--- src/rtl/serial_add_ctrl.sv ---
// rtl/serial_add_ctrl.sv - bit-serial adder sequencer driving one external full-adder cell
//
// Purpose:
//   Adds two WIDTH-bit operands plus a carry-in by feeding one bit pair per
//   cycle, LSB first, through an external combinational full-adder cell.
//   The sequencer owns the operand shift registers, the carry flop, the bit
//   counter, the partial-sum shifter and the registered result. Handshaking
//   uses a start request, an abort cancel, a busy level and a one-cycle done
//   pulse.
//
// Ports:
//   clk      rising-edge clock
//   rst      asynchronous active-high reset
//   start    request, sampled only in IDLE
//   abort    synchronous cancel, effective only in RUN
//   a, b     WIDTH-bit operands, captured on the accept edge
//   cin      carry-in, captured on the accept edge
//   busy     high while in RUN
//   done     one-cycle completion pulse (DONE state)
//   sum      registered result, held until the next completion
//   cout     registered carry-out, held until the next completion
//   fa_a     bit to full-adder a pin
//   fa_b     bit to full-adder b pin
//   fa_cin   carry to full-adder cin pin
//   fa_sum   full-adder sum pin
//   fa_cout  full-adder cout pin

module serial_add_ctrl #(
    parameter int WIDTH = 8
) (
    input  logic             clk,
    input  logic             rst,
    input  logic             start,
    input  logic             abort,
    input  logic [WIDTH-1:0] a,
    input  logic [WIDTH-1:0] b,
    input  logic             cin,
    output logic             busy,
    output logic             done,
    output logic [WIDTH-1:0] sum,
    output logic             cout,
    output logic             fa_a,
    output logic             fa_b,
    output logic             fa_cin,
    input  logic             fa_sum,
    input  logic             fa_cout
);

    // A 1-bit counter is kept even for WIDTH=1 so the compare below is legal.
    localparam int CW = (WIDTH > 1) ? $clog2(WIDTH) : 1;
    localparam logic [CW-1:0] LAST_BIT = CW'(WIDTH - 1);

    localparam logic [1:0] IDLE    = 2'd0;
    localparam logic [1:0] RUN     = 2'd1;
    localparam logic [1:0] DONE_ST = 2'd2;

    logic [1:0]       state;
    logic [WIDTH-1:0] a_sh;
    logic [WIDTH-1:0] b_sh;
    logic [WIDTH-1:0] s_sh;
    logic             carry;
    logic [CW-1:0]    cnt;

    // Partial sum after folding in the bit the adder is producing right now.
    logic [WIDTH-1:0] next_s;

    generate
        if (WIDTH == 1) begin : g_w1
            assign next_s = fa_sum;
        end else begin : g_wn
            assign next_s = {fa_sum, s_sh[WIDTH-1:1]};
        end
    endgenerate

    // The LSB of the shifter is always shifted out before it could matter.
    logic unused_s_lsb;
    assign unused_s_lsb = s_sh[0];

    logic in_run;
    assign in_run = (state == RUN);

    // Zero-delay path to the adder cell; gated so the cell sees 0 when idle.
    assign fa_a   = in_run & a_sh[0];
    assign fa_b   = in_run & b_sh[0];
    assign fa_cin = in_run & carry;

    assign busy = in_run;
    assign done = (state == DONE_ST);

    always_ff @(posedge clk or posedge rst) begin
        if (rst) begin
            state <= IDLE;
            a_sh  <= '0;
            b_sh  <= '0;
            s_sh  <= '0;
            carry <= 1'b0;
            cnt   <= '0;
            sum   <= '0;
            cout  <= 1'b0;
        end else begin
            case (state)
                IDLE: begin
                    if (start) begin
                        a_sh  <= a;
                        b_sh  <= b;
                        carry <= cin;
                        cnt   <= '0;
                        state <= RUN;
                    end
                end
                RUN: begin
                    // Cancel wins even on the last bit, so the result
                    // registers keep the previous completion's value.
                    if (abort) begin
                        state <= IDLE;
                    end else begin
                        a_sh  <= a_sh >> 1;
                        b_sh  <= b_sh >> 1;
                        s_sh  <= next_s;
                        carry <= fa_cout;
                        cnt   <= cnt + 1'b1;
                        if (cnt == LAST_BIT) begin
                            sum   <= next_s;
                            cout  <= fa_cout;
                            state <= DONE_ST;
                        end
                    end
                end
                DONE_ST: begin
                    state <= IDLE;
                end
                default: begin
                    state <= IDLE;
                end
            endcase
        end
    end

endmodule

--- config.mk ---
export PLATFORM = ihp-sg13g2
export DESIGN_NAME = serial_add_ctrl
export DESIGN_NICKNAME = d
export VERILOG_FILES = /design/src/rtl/serial_add_ctrl.sv
export SDC_FILE = /design/constraint.sdc
export NUM_CORES = 1
export LEC_CHECK = 0
export BUFFER_PORTS_ARGS = -buffer_cell sg13g2_buf_1
export CORE_UTILIZATION = 45
export CTS_CLUSTER_DIAMETER = 30
export DETAILED_ROUTE_END_ITERATION = 6
export GPL_TIMING_DRIVEN = 0
export PLACE_DENSITY = 0.68
export SYNTH_ARGS = -nofsm -noshare
export SYNTH_HDL_FRONTEND = slang
export SYNTH_SLANG_ARGS = --single-unit
--- constraint.sdc ---
create_clock -name clk -period 1.2 [get_ports clk]
set_clock_uncertainty 0.05 [all_clocks]
set_input_delay 0.24 -clock clk [delete_from_list [all_inputs] [get_ports clk]]
set_output_delay 0.24 -clock clk [all_outputs]
set_load 0.05 [all_outputs]
==> metrics.txt, run 1 <==
vias ~1,200; FF+latch count, synth 38; CP Capture Type output port; die area around 14,000 um2; endpoints failing setup 3; PortBufs 36; reg2reg end b_sh[3]$_DFFE_PP0P_; clock-pin transition on the worst setup and hold timing paths roughly 0.040 ns; maximum fanout along the worst path 4; Crit path arrival time roughly 0.96 ns; Starting Density 46.1%; Cell Pwr Density between 900 and 1000 nW/um2; vias in the first global route around 1,300; diodes inserted 0; cell internal pwr around 3 mW; Synth cell types 25; unrepaired setup endpoints after global routing yes; Worst-Margin Slew between 0.2 and 0.25 ns; share of cells above drive strength 1 21.6%; Sw Ratio approximately a fifth; post-synthesis cell count approximately 130; tap cells 0; most frequent cells in the layout 45 x buf_1, 42 x mux2_1, 37 x dfrbpq_1; Rows 22; largest net degree at the start of global routing 9; CP Class reg -> out; FMAX 799 MHz; final antenna-violating net count 0; CTS Hold Bufs 0; CTS Sinks 38; Rel. slew slack between 90% and 100%; FF-to-FF setup slack around 0.02 ns; NetSw about 0.73 mW; H-tree levels 3; most common cell after layout, fill and taps aside buf_1; Post-Syn Area per Cell 24.7 um2; status complete, but fails checks; iteration-0 DRC count of the detailed router a little over 70; nets 222; first-pass GRT wire length roughly 8.7 mm; TritonCTS Buffers 9; power share of the clock group approximately 15%; Final WS setup -0.0510 ns; Design Power around 3.7 mW; # Max-Cap Violations 0; total number of yosys warnings 1; Final Cycle Share 104%; Synth Net Count between 150 and 200; Placeable Area ~7000 um2; CTS tree done; R2R depth 6; Worst EP required approximately 0.9 ns; DR vias/cell between 5 and 6; Min Hold Slack 0.171 ns; combinational power share 21.5%; DRC errors left 0; startpoint types flip-flop; drt pass-1 iters 4; sequential fraction of the synthesis area 57.5%; worst setup path startpoint state[0]$_DFFE_PP0P_; Slew Limit Fails 0; final WL between 5 and 6 mm; Netlist Area Pre-Place ~3200 um2; DP Worst Slack -0.516 ns; Hold Vio Cnt, Final 0; max-fanout violation count 0; Die Y around 120 um; Max clock buf depth 2; Final Critical Period 1.25 ns; DR WL/cell 27.3 um; Layout area overhead 23.0%; worst hold path type in -> reg; Max VDD drop roughly 6.3 mV; Worst R2R Start state[1]$_DFFE_PP0P_; Overflow after GRT 0; DIE WIDTH approximately 120 um; Detail Placement HPWL 4.00 mm; Clk Latency, worst-skew pair 0.22 ns; Clock Tree Root buf_4; GPL Wtd Cong roughly 0.47; Ports 37; CP Capture Point fa_a; Pleak ~220 nW; sequential power share 63.4%; Global Route Usage Sum 5.75%; antenna violations before repair 0; failing checks negative setup slack
critical path: stages (launching register included):
cell,delay (ns)
dfrbpq_2,0.20
buf_8,0.07
nand2b_2,0.08
buf_16,0.10
buf_16,0.07
inv_8,0.02
and2_2,0.10
buf_8,0.09
through the flow:
step	cell area, um2	setup TNS [ns]	cells	util, %
after floorplan	3240	0	131	-
after global placement	3510	-9.39	167	49.9
after detailed placement	3590	-12.47	179	51.1
after CTS	3950	-0.403	198	56.2
after global routing	3980	-0.641	199	56.7
final	3980	-0.136	199	56.7
synthesized netlist by cell type (all sizes together):
| library cell | number | area (um2) |
|---|---|---|
| nor3 | 2 | 25.4 |
| nand3 | 1 | 9.07 |
| nand2b | 4 | 47.2 |
| nor2b | 3 | 27.2 |
| inv | 6 | 32.7 |
| nand2 | 3 | 21.8 |
| buf | 6 | 136 |
| a22oi | 2 | 21.7 |
| a21oi | 3 | 32.7 |
| and2 | 3 | 27.2 |
| a221oi | 1 | 14.5 |
| mux2 | 47 | 862 |
| or2 | 1 | 9.07 |
| or4 | 1 | 14.5 |
| nor2 | 2 | 18.1 |
| dfrbpq | 38 | 1860 |
| o21ai | 7 | 63.5 |
| a21o | 1 | 12.7 |
cell families after synthesis:
logic type | share of synthesized area, %
AND/OR/NAND/NOR | 6.17
multiplexers | 26.6
flip-flops | 57.5
AO/OA/AOI/OAI | 4.48
buffers and inverters | 5.21
registers in the layout, summed over array words and instances (netlist names):
register	cells
a_sh	8
b_sh	8
sum	8
s_sh	7
cnt	3
state	2
carry	1
cout	1
worst min-delay path by stage:
| stage | from | to | slack, ns | cells after the start |
|---|---|---|---|---|
| after floorplan | a_sh[7]$_DFFE_PP0P_ | a_sh[7]$_DFFE_PP0P_ | 0.22 | 2 |
| after global placement | a_sh[7]$_DFFE_PP0P_ | a_sh[7]$_DFFE_PP0P_ | 0.24 | 2 |
| after detailed placement | a_sh[7]$_DFFE_PP0P_ | a_sh[7]$_DFFE_PP0P_ | 0.24 | 2 |
| after CTS | a[7] | a_sh[7]$_DFFE_PP0P_ | 0.16 | 3 |
| after global routing | fa_cout | cout$_DFFE_PP0P_ | 0.15 | 2 |
| final | a[7] | a_sh[7]$_DFFE_PP0P_ | 0.17 | 3 |
cell type report:
type	count	area, um2
fill	381	3040
sequential	38	1860
multi-input combinational	81	1220
timing repair buffer	59	608
clock buffer	9	131
buffer	4	107
inverter	6	45.4
clock inverter	2	10.9
what timing repair did:
action / in CTS / in global routing
setup endpoints to repair: 38 / 29
pin swaps: 0 / 1
resized for setup: 30 / 9
setup buffers: 9 / 2
metal layers:
metal | vias to the layer above | wire length [um] | GRT usage [%]
Metal1 | 634 | - | -
Metal2 | 522 | 3070 | 15.9
Metal3 | 16 | 2250 | 8.08
Metal4 | 0 | 106 | 0
Metal5 | - | 0 | 0
power by group through the flow:
stage,logic (mW),registers (mW),clock network [mW]
5_1_grt,0.869,2.40,0.633
3_5_place_dp,0.686,2.39,0
4_1_cts,0.801,2.37,0.575
3_3_place_gp,0.654,2.38,0
2_1_floorplan,0.549,2.36,0
6_report,0.804,2.37,0.563
No activity file was read; power rests on OpenSTA's default activity.
==> run 2, diff against run 1 <==
- ABC_AREA: not set -> 1
- CELL_PAD_IN_SITES_DETAIL_PLACEMENT: not set -> 1
- CELL_PAD_IN_SITES_GLOBAL_PLACEMENT: not set -> 1
- CORE_UTILIZATION: 45 -> 38
- PLACE_DENSITY: 0.68 -> 0.73
==> run 2 against run 1 <==
First-iteration DRC count down 5.6%. Final area is 1.4% lower. Critical path depth is 1 lower. Worst hold slack worse by 0.043 ns. Largest power group unchanged. The run now ends clean. Via count rose by 26%. Critical endpoint unchanged. Power rose by 1.2%. Clock-buffer cell count stayed put. Wire length increased by 15%. Global-route usage rose by 0.12 points. Clock power barely moved.
==> metrics.txt, run 2 <==
status complete, no violations; H-tree levels 3 (unchanged); nets 309 (+39%); post-synthesis cell count 217 (+66%); Crit path arrival time 0.89 ns (-0.07 ns); Worst-Margin Slew 0.255 ns (+0.0167 ns); WL Metal3 2.65 mm (+18%); sequential cell area 1870 um2 (about the same); DP Worst Slack -0.247 ns (+0.268 ns); Post-Syn Area per Cell 14.7 um2 (-40%); Final Cycle Share 98.0% (-6.2 points); CP max stage delay 0.20 ns (about the same); first-pass GRT wire length 10.3 mm (+19%); maximum fanout along the worst path 4 (unchanged); Max VDD drop 5.39 mV (-15%); top cell family by delay on the critical path buffers and inverters; Area contributors post-synth dfrbpq_1 58%, nand2_1 20%, o21ai_1 9.6%; Worst EP required 0.91 ns (about the same); final antenna-violating net count 0 (unchanged); Metal2 WL 3.54 mm (+15%); Cell Pwr Density 963 nW/um2 (+2.7%); # Max-Cap Violations 0 (unchanged); max-fanout violation count 0 (unchanged); final WL 6.25 mm (+15%); FF+latch count, synth 38 (unchanged); most common cell after layout, fill and taps aside nand2_1; Hold Vio Cnt, Final 0 (unchanged); Final WS setup 0.0238 ns (+0.0748 ns); largest net degree at the start of global routing 9 (unchanged); Worst path most repeated cell buf_8; DRC errors left 0 (unchanged); Synth Net Count 240 (+56%); Synth cell types 15 (-40%); TNS Setup 0 ns (+0.136 ns); Ports 37 (unchanged); CTS tree done; antenna violations before repair 0 (unchanged); DP Cell Count 268 (+50%); DR WL/cell 21.8 um (-20%); Overflow after GRT 0 (unchanged); biggest regs a_sh x8, b_sh x8, sum x8; endpoints failing setup 0 (-3); GPL Wtd Cong 0.454 (-2.9%); vias 1,475 (+26%); Max clock buf depth 2 (unchanged); Layout fillers 566 (+49%); diodes inserted 0 (unchanged); Synth top area share 58.2% (+0.65 points); most frequent cell after synthesis nand2_1; FMAX 850 MHz (+6.4%); CP Class reg -> out; most frequent cells in the layout 86 x nand2_1, 50 x buf_1, 36 x dfrbpq_1; DIE WIDTH 127 um (+5.8%); Clock Tree Root buf_4; PortBufs 36 (unchanged); total number of yosys warnings 1 (unchanged); vias in the first global route 1,681 (+27%); Post-synth top cells 88 x nand2_1, 38 x dfrbpq_1, 34 x o21ai_1, 30 x inv_1, 6 x buf_1; Rel. slew slack 89.8% (-0.67 points); TritonCTS Buffers 9 (unchanged); DR vias/cell 5.16 (-12%); Metal4 wire length 60 um (-43%); Pleak 242 nW (+11%); CP Capture Type output port; final std cells w/o fill 286 (+44%); Global Route Usage Sum 5.87% (+0.12 points); area of the multi-input gates 1130 um2 (-7.2%); Final Critical Period 1.18 ns (-0.0748 ns); Synth area leader dfrbpq_1; Slew Limit Fails 0 (unchanged); Die Y 127 um (+5.8%); drt pass-1 iters 4 (unchanged); CTS Hold Bufs 0 (unchanged); CP cell instances inv_4 -> nand2_2 -> buf_8 -> buf_16 -> nor2b_2 -> buf_8; die area 16,100 um2 (+12%); Rows 23 (+4.5%); tap cells 0 (unchanged); clock-pin transition on the worst setup and hold timing paths 0.04 ns (about the same); sequential fraction of the synthesis area 58.2% (+0.65 points); Starting Density 40.4% (-5.7 points); share of cells above drive strength 1 13.3% (-8.3 points); unrepaired setup endpoints after global routing yes; Worst path slowest cell dfrbpq_2; iteration-0 DRC count of the detailed router 68 (-5.6%); WP buf/inv 4 (-1); Placeable Area 7930 um2 (+13%); CTS Sinks 38 (unchanged); Detail Placement HPWL 4.77 mm (+19%); Clk Latency, worst-skew pair 0.23 ns (about the same); Layout area overhead 22.6%; Netlist Area Pre-Place 3200 um2 (-1.1%); startpoint types flip-flop; Primary FF master, synth dfrbpq_1; worst hold path type in -> reg
-- run 2: cell types whose count changed after synthesis, sizes merged, moves of 2 or more --
cell / before / now
nand2: 3 / 90
o21ai: 7 / 34
a21oi: 3 / 1
nand2b: 4 / 1
inv: 6 / 31
buf: 6 / 8
nor2: 2 / 6
and2: 3 / 0
mux2: 47 / 0
a22oi: 2 / 0
-- run 2: report_power, final --
part	internal, mW	switching [mW]
Clock	0.279	0.282
Sequential	2.25	0.136
Combinational	0.333	0.504
Total	2.86	0.921
-- run 2: worst reg2reg max path, stage delays in order, from the launching register on --
cell	delay, ns
dfrbpq_2	0.20
inv_4	0.03
nand2_2	0.07
buf_1	0.15
buf_1	0.14
buf_2	0.14
nand2_1	0.07
o21ai_1	0.05
nand2_1	0.07
nand2_1	0.04
-- run 2: cell families (layout without fill, tap and decap cells) --
family	Yosys count	in the layout	share of synthesized area (%)
AO/OA/AOI/OAI	35	35	9.92
buffers and inverters	39	108	7.26
flip-flops	38	38	58.2
AND/OR/NAND/NOR	105	105	24.7
-- run 2: repair_timing --
action / in CTS / in global routing
setup endpoints to repair: 24 / 33
setup buffers: 3 / 4
gates resized for setup: 19 / 17
pin swaps: 2 / 2
-- run 2: routing by layer --
layer   track usage (%)  vias up  share of wire, %
Metal1                -      831                 -
Metal2             15.4      638                57
Metal3             8.84        6                42
Metal4                0        0              0.96
Metal5                0        -                 0
-- run 2: final timing paths --
kind / start / endpoint / slack [ns] / depth (start not counted)
hold reg to reg: s_sh[7]$_DFFE_PP0P_ / s_sh[6]$_DFFE_PP0P_ / 0.24 / 2
setup reg to reg: state[1]$_DFFE_PP0P_ / a_sh[1]$_DFFE_PP0P_ / 0.08 / 9
hold / removal: b[7] / b_sh[7]$_DFFE_PP0P_ / 0.13 / 3
min in group asynchronous: rst / cnt[1]$_DFFE_PP0P_ / 0.31 / 3
max in group asynchronous: rst / b_sh[2]$_DFFE_PP0P_ / 0.19 / 5
setup / recovery: state[1]$_DFFE_PP0P_ / fa_a / 0.02 / 6
-- run 2: stage by stage --
stage | util, % | cell area [um2] | total power [mW] | hold WS (ns)
finish | 49.5 | 3920 | 3.78 | 0.128
CTS | 48.1 | 3810 | 3.76 | 0.118
floorplan | - | 3200 | 2.90 | 0.218
global placement | 43.7 | 3470 | 3.08 | 0.225
global route | 49.5 | 3920 | 3.99 | 0.126
detailed placement | 45.1 | 3570 | 3.13 | 0.229
-- run 2: cell type report --
class / count / share of cell area [%]
multi-input combinational: 140 / 28.8
clock inverter: 2 / 0.277
sequential: 38 / 47.5
clock buffer: 9 / 3.33
buffer: 8 / 1.99
inverter: 31 / 4.58
timing repair buffer: 58 / 13.5
==> run 3, diff against run 2 <==
- ABC_AREA: 1 -> 0
- CORE_UTILIZATION: 38 -> 45
- PLACE_DENSITY: 0.73 -> 0.76
- clock period: 1.2 -> 1.49 ns (I/O delays scaled with it)
==> run 3 against run 2 <==
Global-route usage shrank 0.29 points. Final cell count is 34% lower. Die area down 11%. Clock power is 20% lower. Sequential cell count is the same. Sequential power down 20%. Utilization grew 4.9 points. Combinational power down 27%. Via count down 22%. Non-clock buffer count shrank 12. Critical path depth increased by 2. Critical path type unchanged. Largest cell class unchanged. Highest routed layer unchanged.
==> metrics.txt, run 3 (synthesis gave the netlist of run 1 again) <==
status complete, no violations; Worst path most repeated cell buf_8; Final Critical Period about 1.4 ns; most frequent cells in the layout 43 x buf_1, 42 x mux2_1, 37 x dfrbpq_1; TritonCTS Buffers 9 (unchanged); Pleak 211 nW (-13%); most common cell after layout, fill and taps aside buf_1; PortBufs 36 (unchanged); Die Y 120 um (-5.5%); Rel. slew slack 90.2% (+0.33 points); final WL 5.32 mm (-15%); maximum fanout along the worst path 8 (+4); CP cell instances buf_8 -> nand2b_2 -> buf_8 -> buf_16 -> buf_8 -> inv_4 -> and2_1 -> buf_8; Hold Vio Cnt, Final 0 (unchanged); clock-pin transition on the worst setup and hold timing paths 0.04 ns (about the same); iteration-0 DRC count of the detailed router 43 (-37%); drt pass-1 iters 4 (unchanged); share of cells above drive strength 1 16.8% (+3.6 points); Cell Pwr Density 778 nW/um2 (-19%); Slew Limit Fails 0 (unchanged); Starting Density 46.1% (+5.7 points); antenna violations before repair 0 (unchanged); Layout area overhead 18.0%; Global Route Usage Sum 5.58% (-0.29 points); CTS Sinks 38 (unchanged); final antenna-violating net count 0 (unchanged); Ports 37 (unchanged); startpoint types flip-flop; vias in the first global route 1,335 (-21%); CP Capture Type output port; biggest regs a_sh x8, b_sh x8, sum x8; WP buf/inv 6 (+2); Clock Tree Root buf_4; Worst-Margin Slew 0.246 ns (-0.00828 ns); top cell family by delay on the critical path buffers and inverters; Clk Latency, worst-skew pair 0.22 ns (about the same); Placeable Area 7030 um2 (-11%); CP Class reg -> out; tap cells 0 (unchanged); endpoints failing setup 0 (unchanged); # Max-Cap Violations 0 (unchanged); nets 213 (-31%); final std cells w/o fill 190 (-34%); diodes inserted 0 (unchanged); fin area 3820 um2 (-2.7%); vias 1,150 (-22%); Crit path arrival time 1.03 ns (+0.14 ns); die area 14,400 um2 (-11%); DP Cell Count 179 (-33%); DRC errors left 0 (unchanged); cell area after placement 3590 um2 (+0.30%); Final Cycle Share between 90% and 100%; Worst path slowest cell dfrbpq_2; Max clock buf depth 2 (unchanged); FMAX about 730 MHz; worst hold path type in -> reg; TNS Setup 0 ns (unchanged); first-pass GRT wire length 8.58 mm (-17%); H-tree levels 3 (unchanged); Worst EP required 1.14 ns (+0.23 ns); DR WL/cell 28.0 um (+28%); unrepaired setup endpoints after global routing no; Rows 22 (-4.3%); Detail Placement HPWL 4.15 mm (-13%); CP max stage delay 0.21 ns (about the same); max-fanout violation count 0 (unchanged); DR vias/cell 6.05 (+17%); Overflow after GRT 0 (unchanged); Max VDD drop 2.34 mV (-57%); CTS tree done; largest net degree at the start of global routing 9 (unchanged); DIE WIDTH 120 um (-5.5%); GPL Wtd Cong 0.467 (+2.7%)
[run 3: changes by cell type in the layout (fill, tap and decap cells not counted), moves of 3 or more]
| cell | delta |
|---|---|
| mux2_2 | +5 |
| nand2_1 | -83 |
| buf_2 | -7 |
| buf_1 | -7 |
| mux2_1 | +42 |
| nand2_2 | -4 |
| buf_8 | +5 |
| inv_1 | -24 |
| o21ai_1 | -27 |
| buf_4 | -3 |
| and2_1 | +3 |
[run 3: layout make-up]
type | instances | area, um2
Fill cell | 423 | 3210
Timing Repair Buffer | 49 | 461
Clock buffer | 9 | 131
Clock inverter | 2 | 10.9
Inverter | 6 | 38.1
Multi-Input combinational cell | 81 | 1210
Sequential cell | 38 | 1860
Buffer | 5 | 109
[run 3: through the flow]
| stage | setup slack (ns) | hold slack, ns | power, mW | utilization (%) |
|---|---|---|---|---|
| floorplan | 0.131 | 0.223 | 2.34 | - |
| global placement | -0.0212 | 0.243 | 2.44 | 49.8 |
| detailed placement | -0.183 | 0.247 | 2.48 | 51.0 |
| CTS | 0.0146 | 0.220 | 2.99 | 54.3 |
| global route | 0.0296 | 0.213 | 3.10 | 54.4 |
| finish | 0.115 | 0.222 | 2.97 | 54.4 |
[run 3: per-layer routing]
layer | vias to the layer above | wire length (um) | GRT usage [%]
Metal1 | 614 | - | -
Metal2 | 530 | 3030 | 15.0
Metal3 | 6 | 2260 | 8.18
Metal4 | 0 | 31 | 0
Metal5 | - | 0 | 0
[run 3: power breakdown]
| group | total [mW] | internal (mW) | switching (mW) |
|---|---|---|---|
| logic | 0.612 | 0.378 | 0.234 |
| registers | 1.91 | 1.79 | 0.120 |
| clock network | 0.451 | 0.225 | 0.225 |
[run 3: path summary, 6_finish.rpt]
check,startpoint,end,slack (ns),cells after the start
max,state[0]$_DFFE_PP0P_,fa_cin,0.12,8
max in group asynchronous,rst,sum[0]$_DFFE_PP0P_,0.50,5
min in group asynchronous,rst,b_sh[6]$_DFFE_PP0P_,0.26,2
min,fa_sum,sum[7]$_DFFE_PP0P_,0.22,2
min reg2reg,a_sh[7]$_DFFE_PP0P_,a_sh[7]$_DFFE_PP0P_,0.25,2
max reg2reg,state[1]$_DFFE_PP0P_,b_sh[2]$_DFFE_PP0P_,0.14,6
[run 3: timing repair]
action	CTS	global route
endpoints found under the setup margin	14	3
setup buffers	0	1
hold buffers	0	0
pin swaps	2	0
resized for setup	18	4
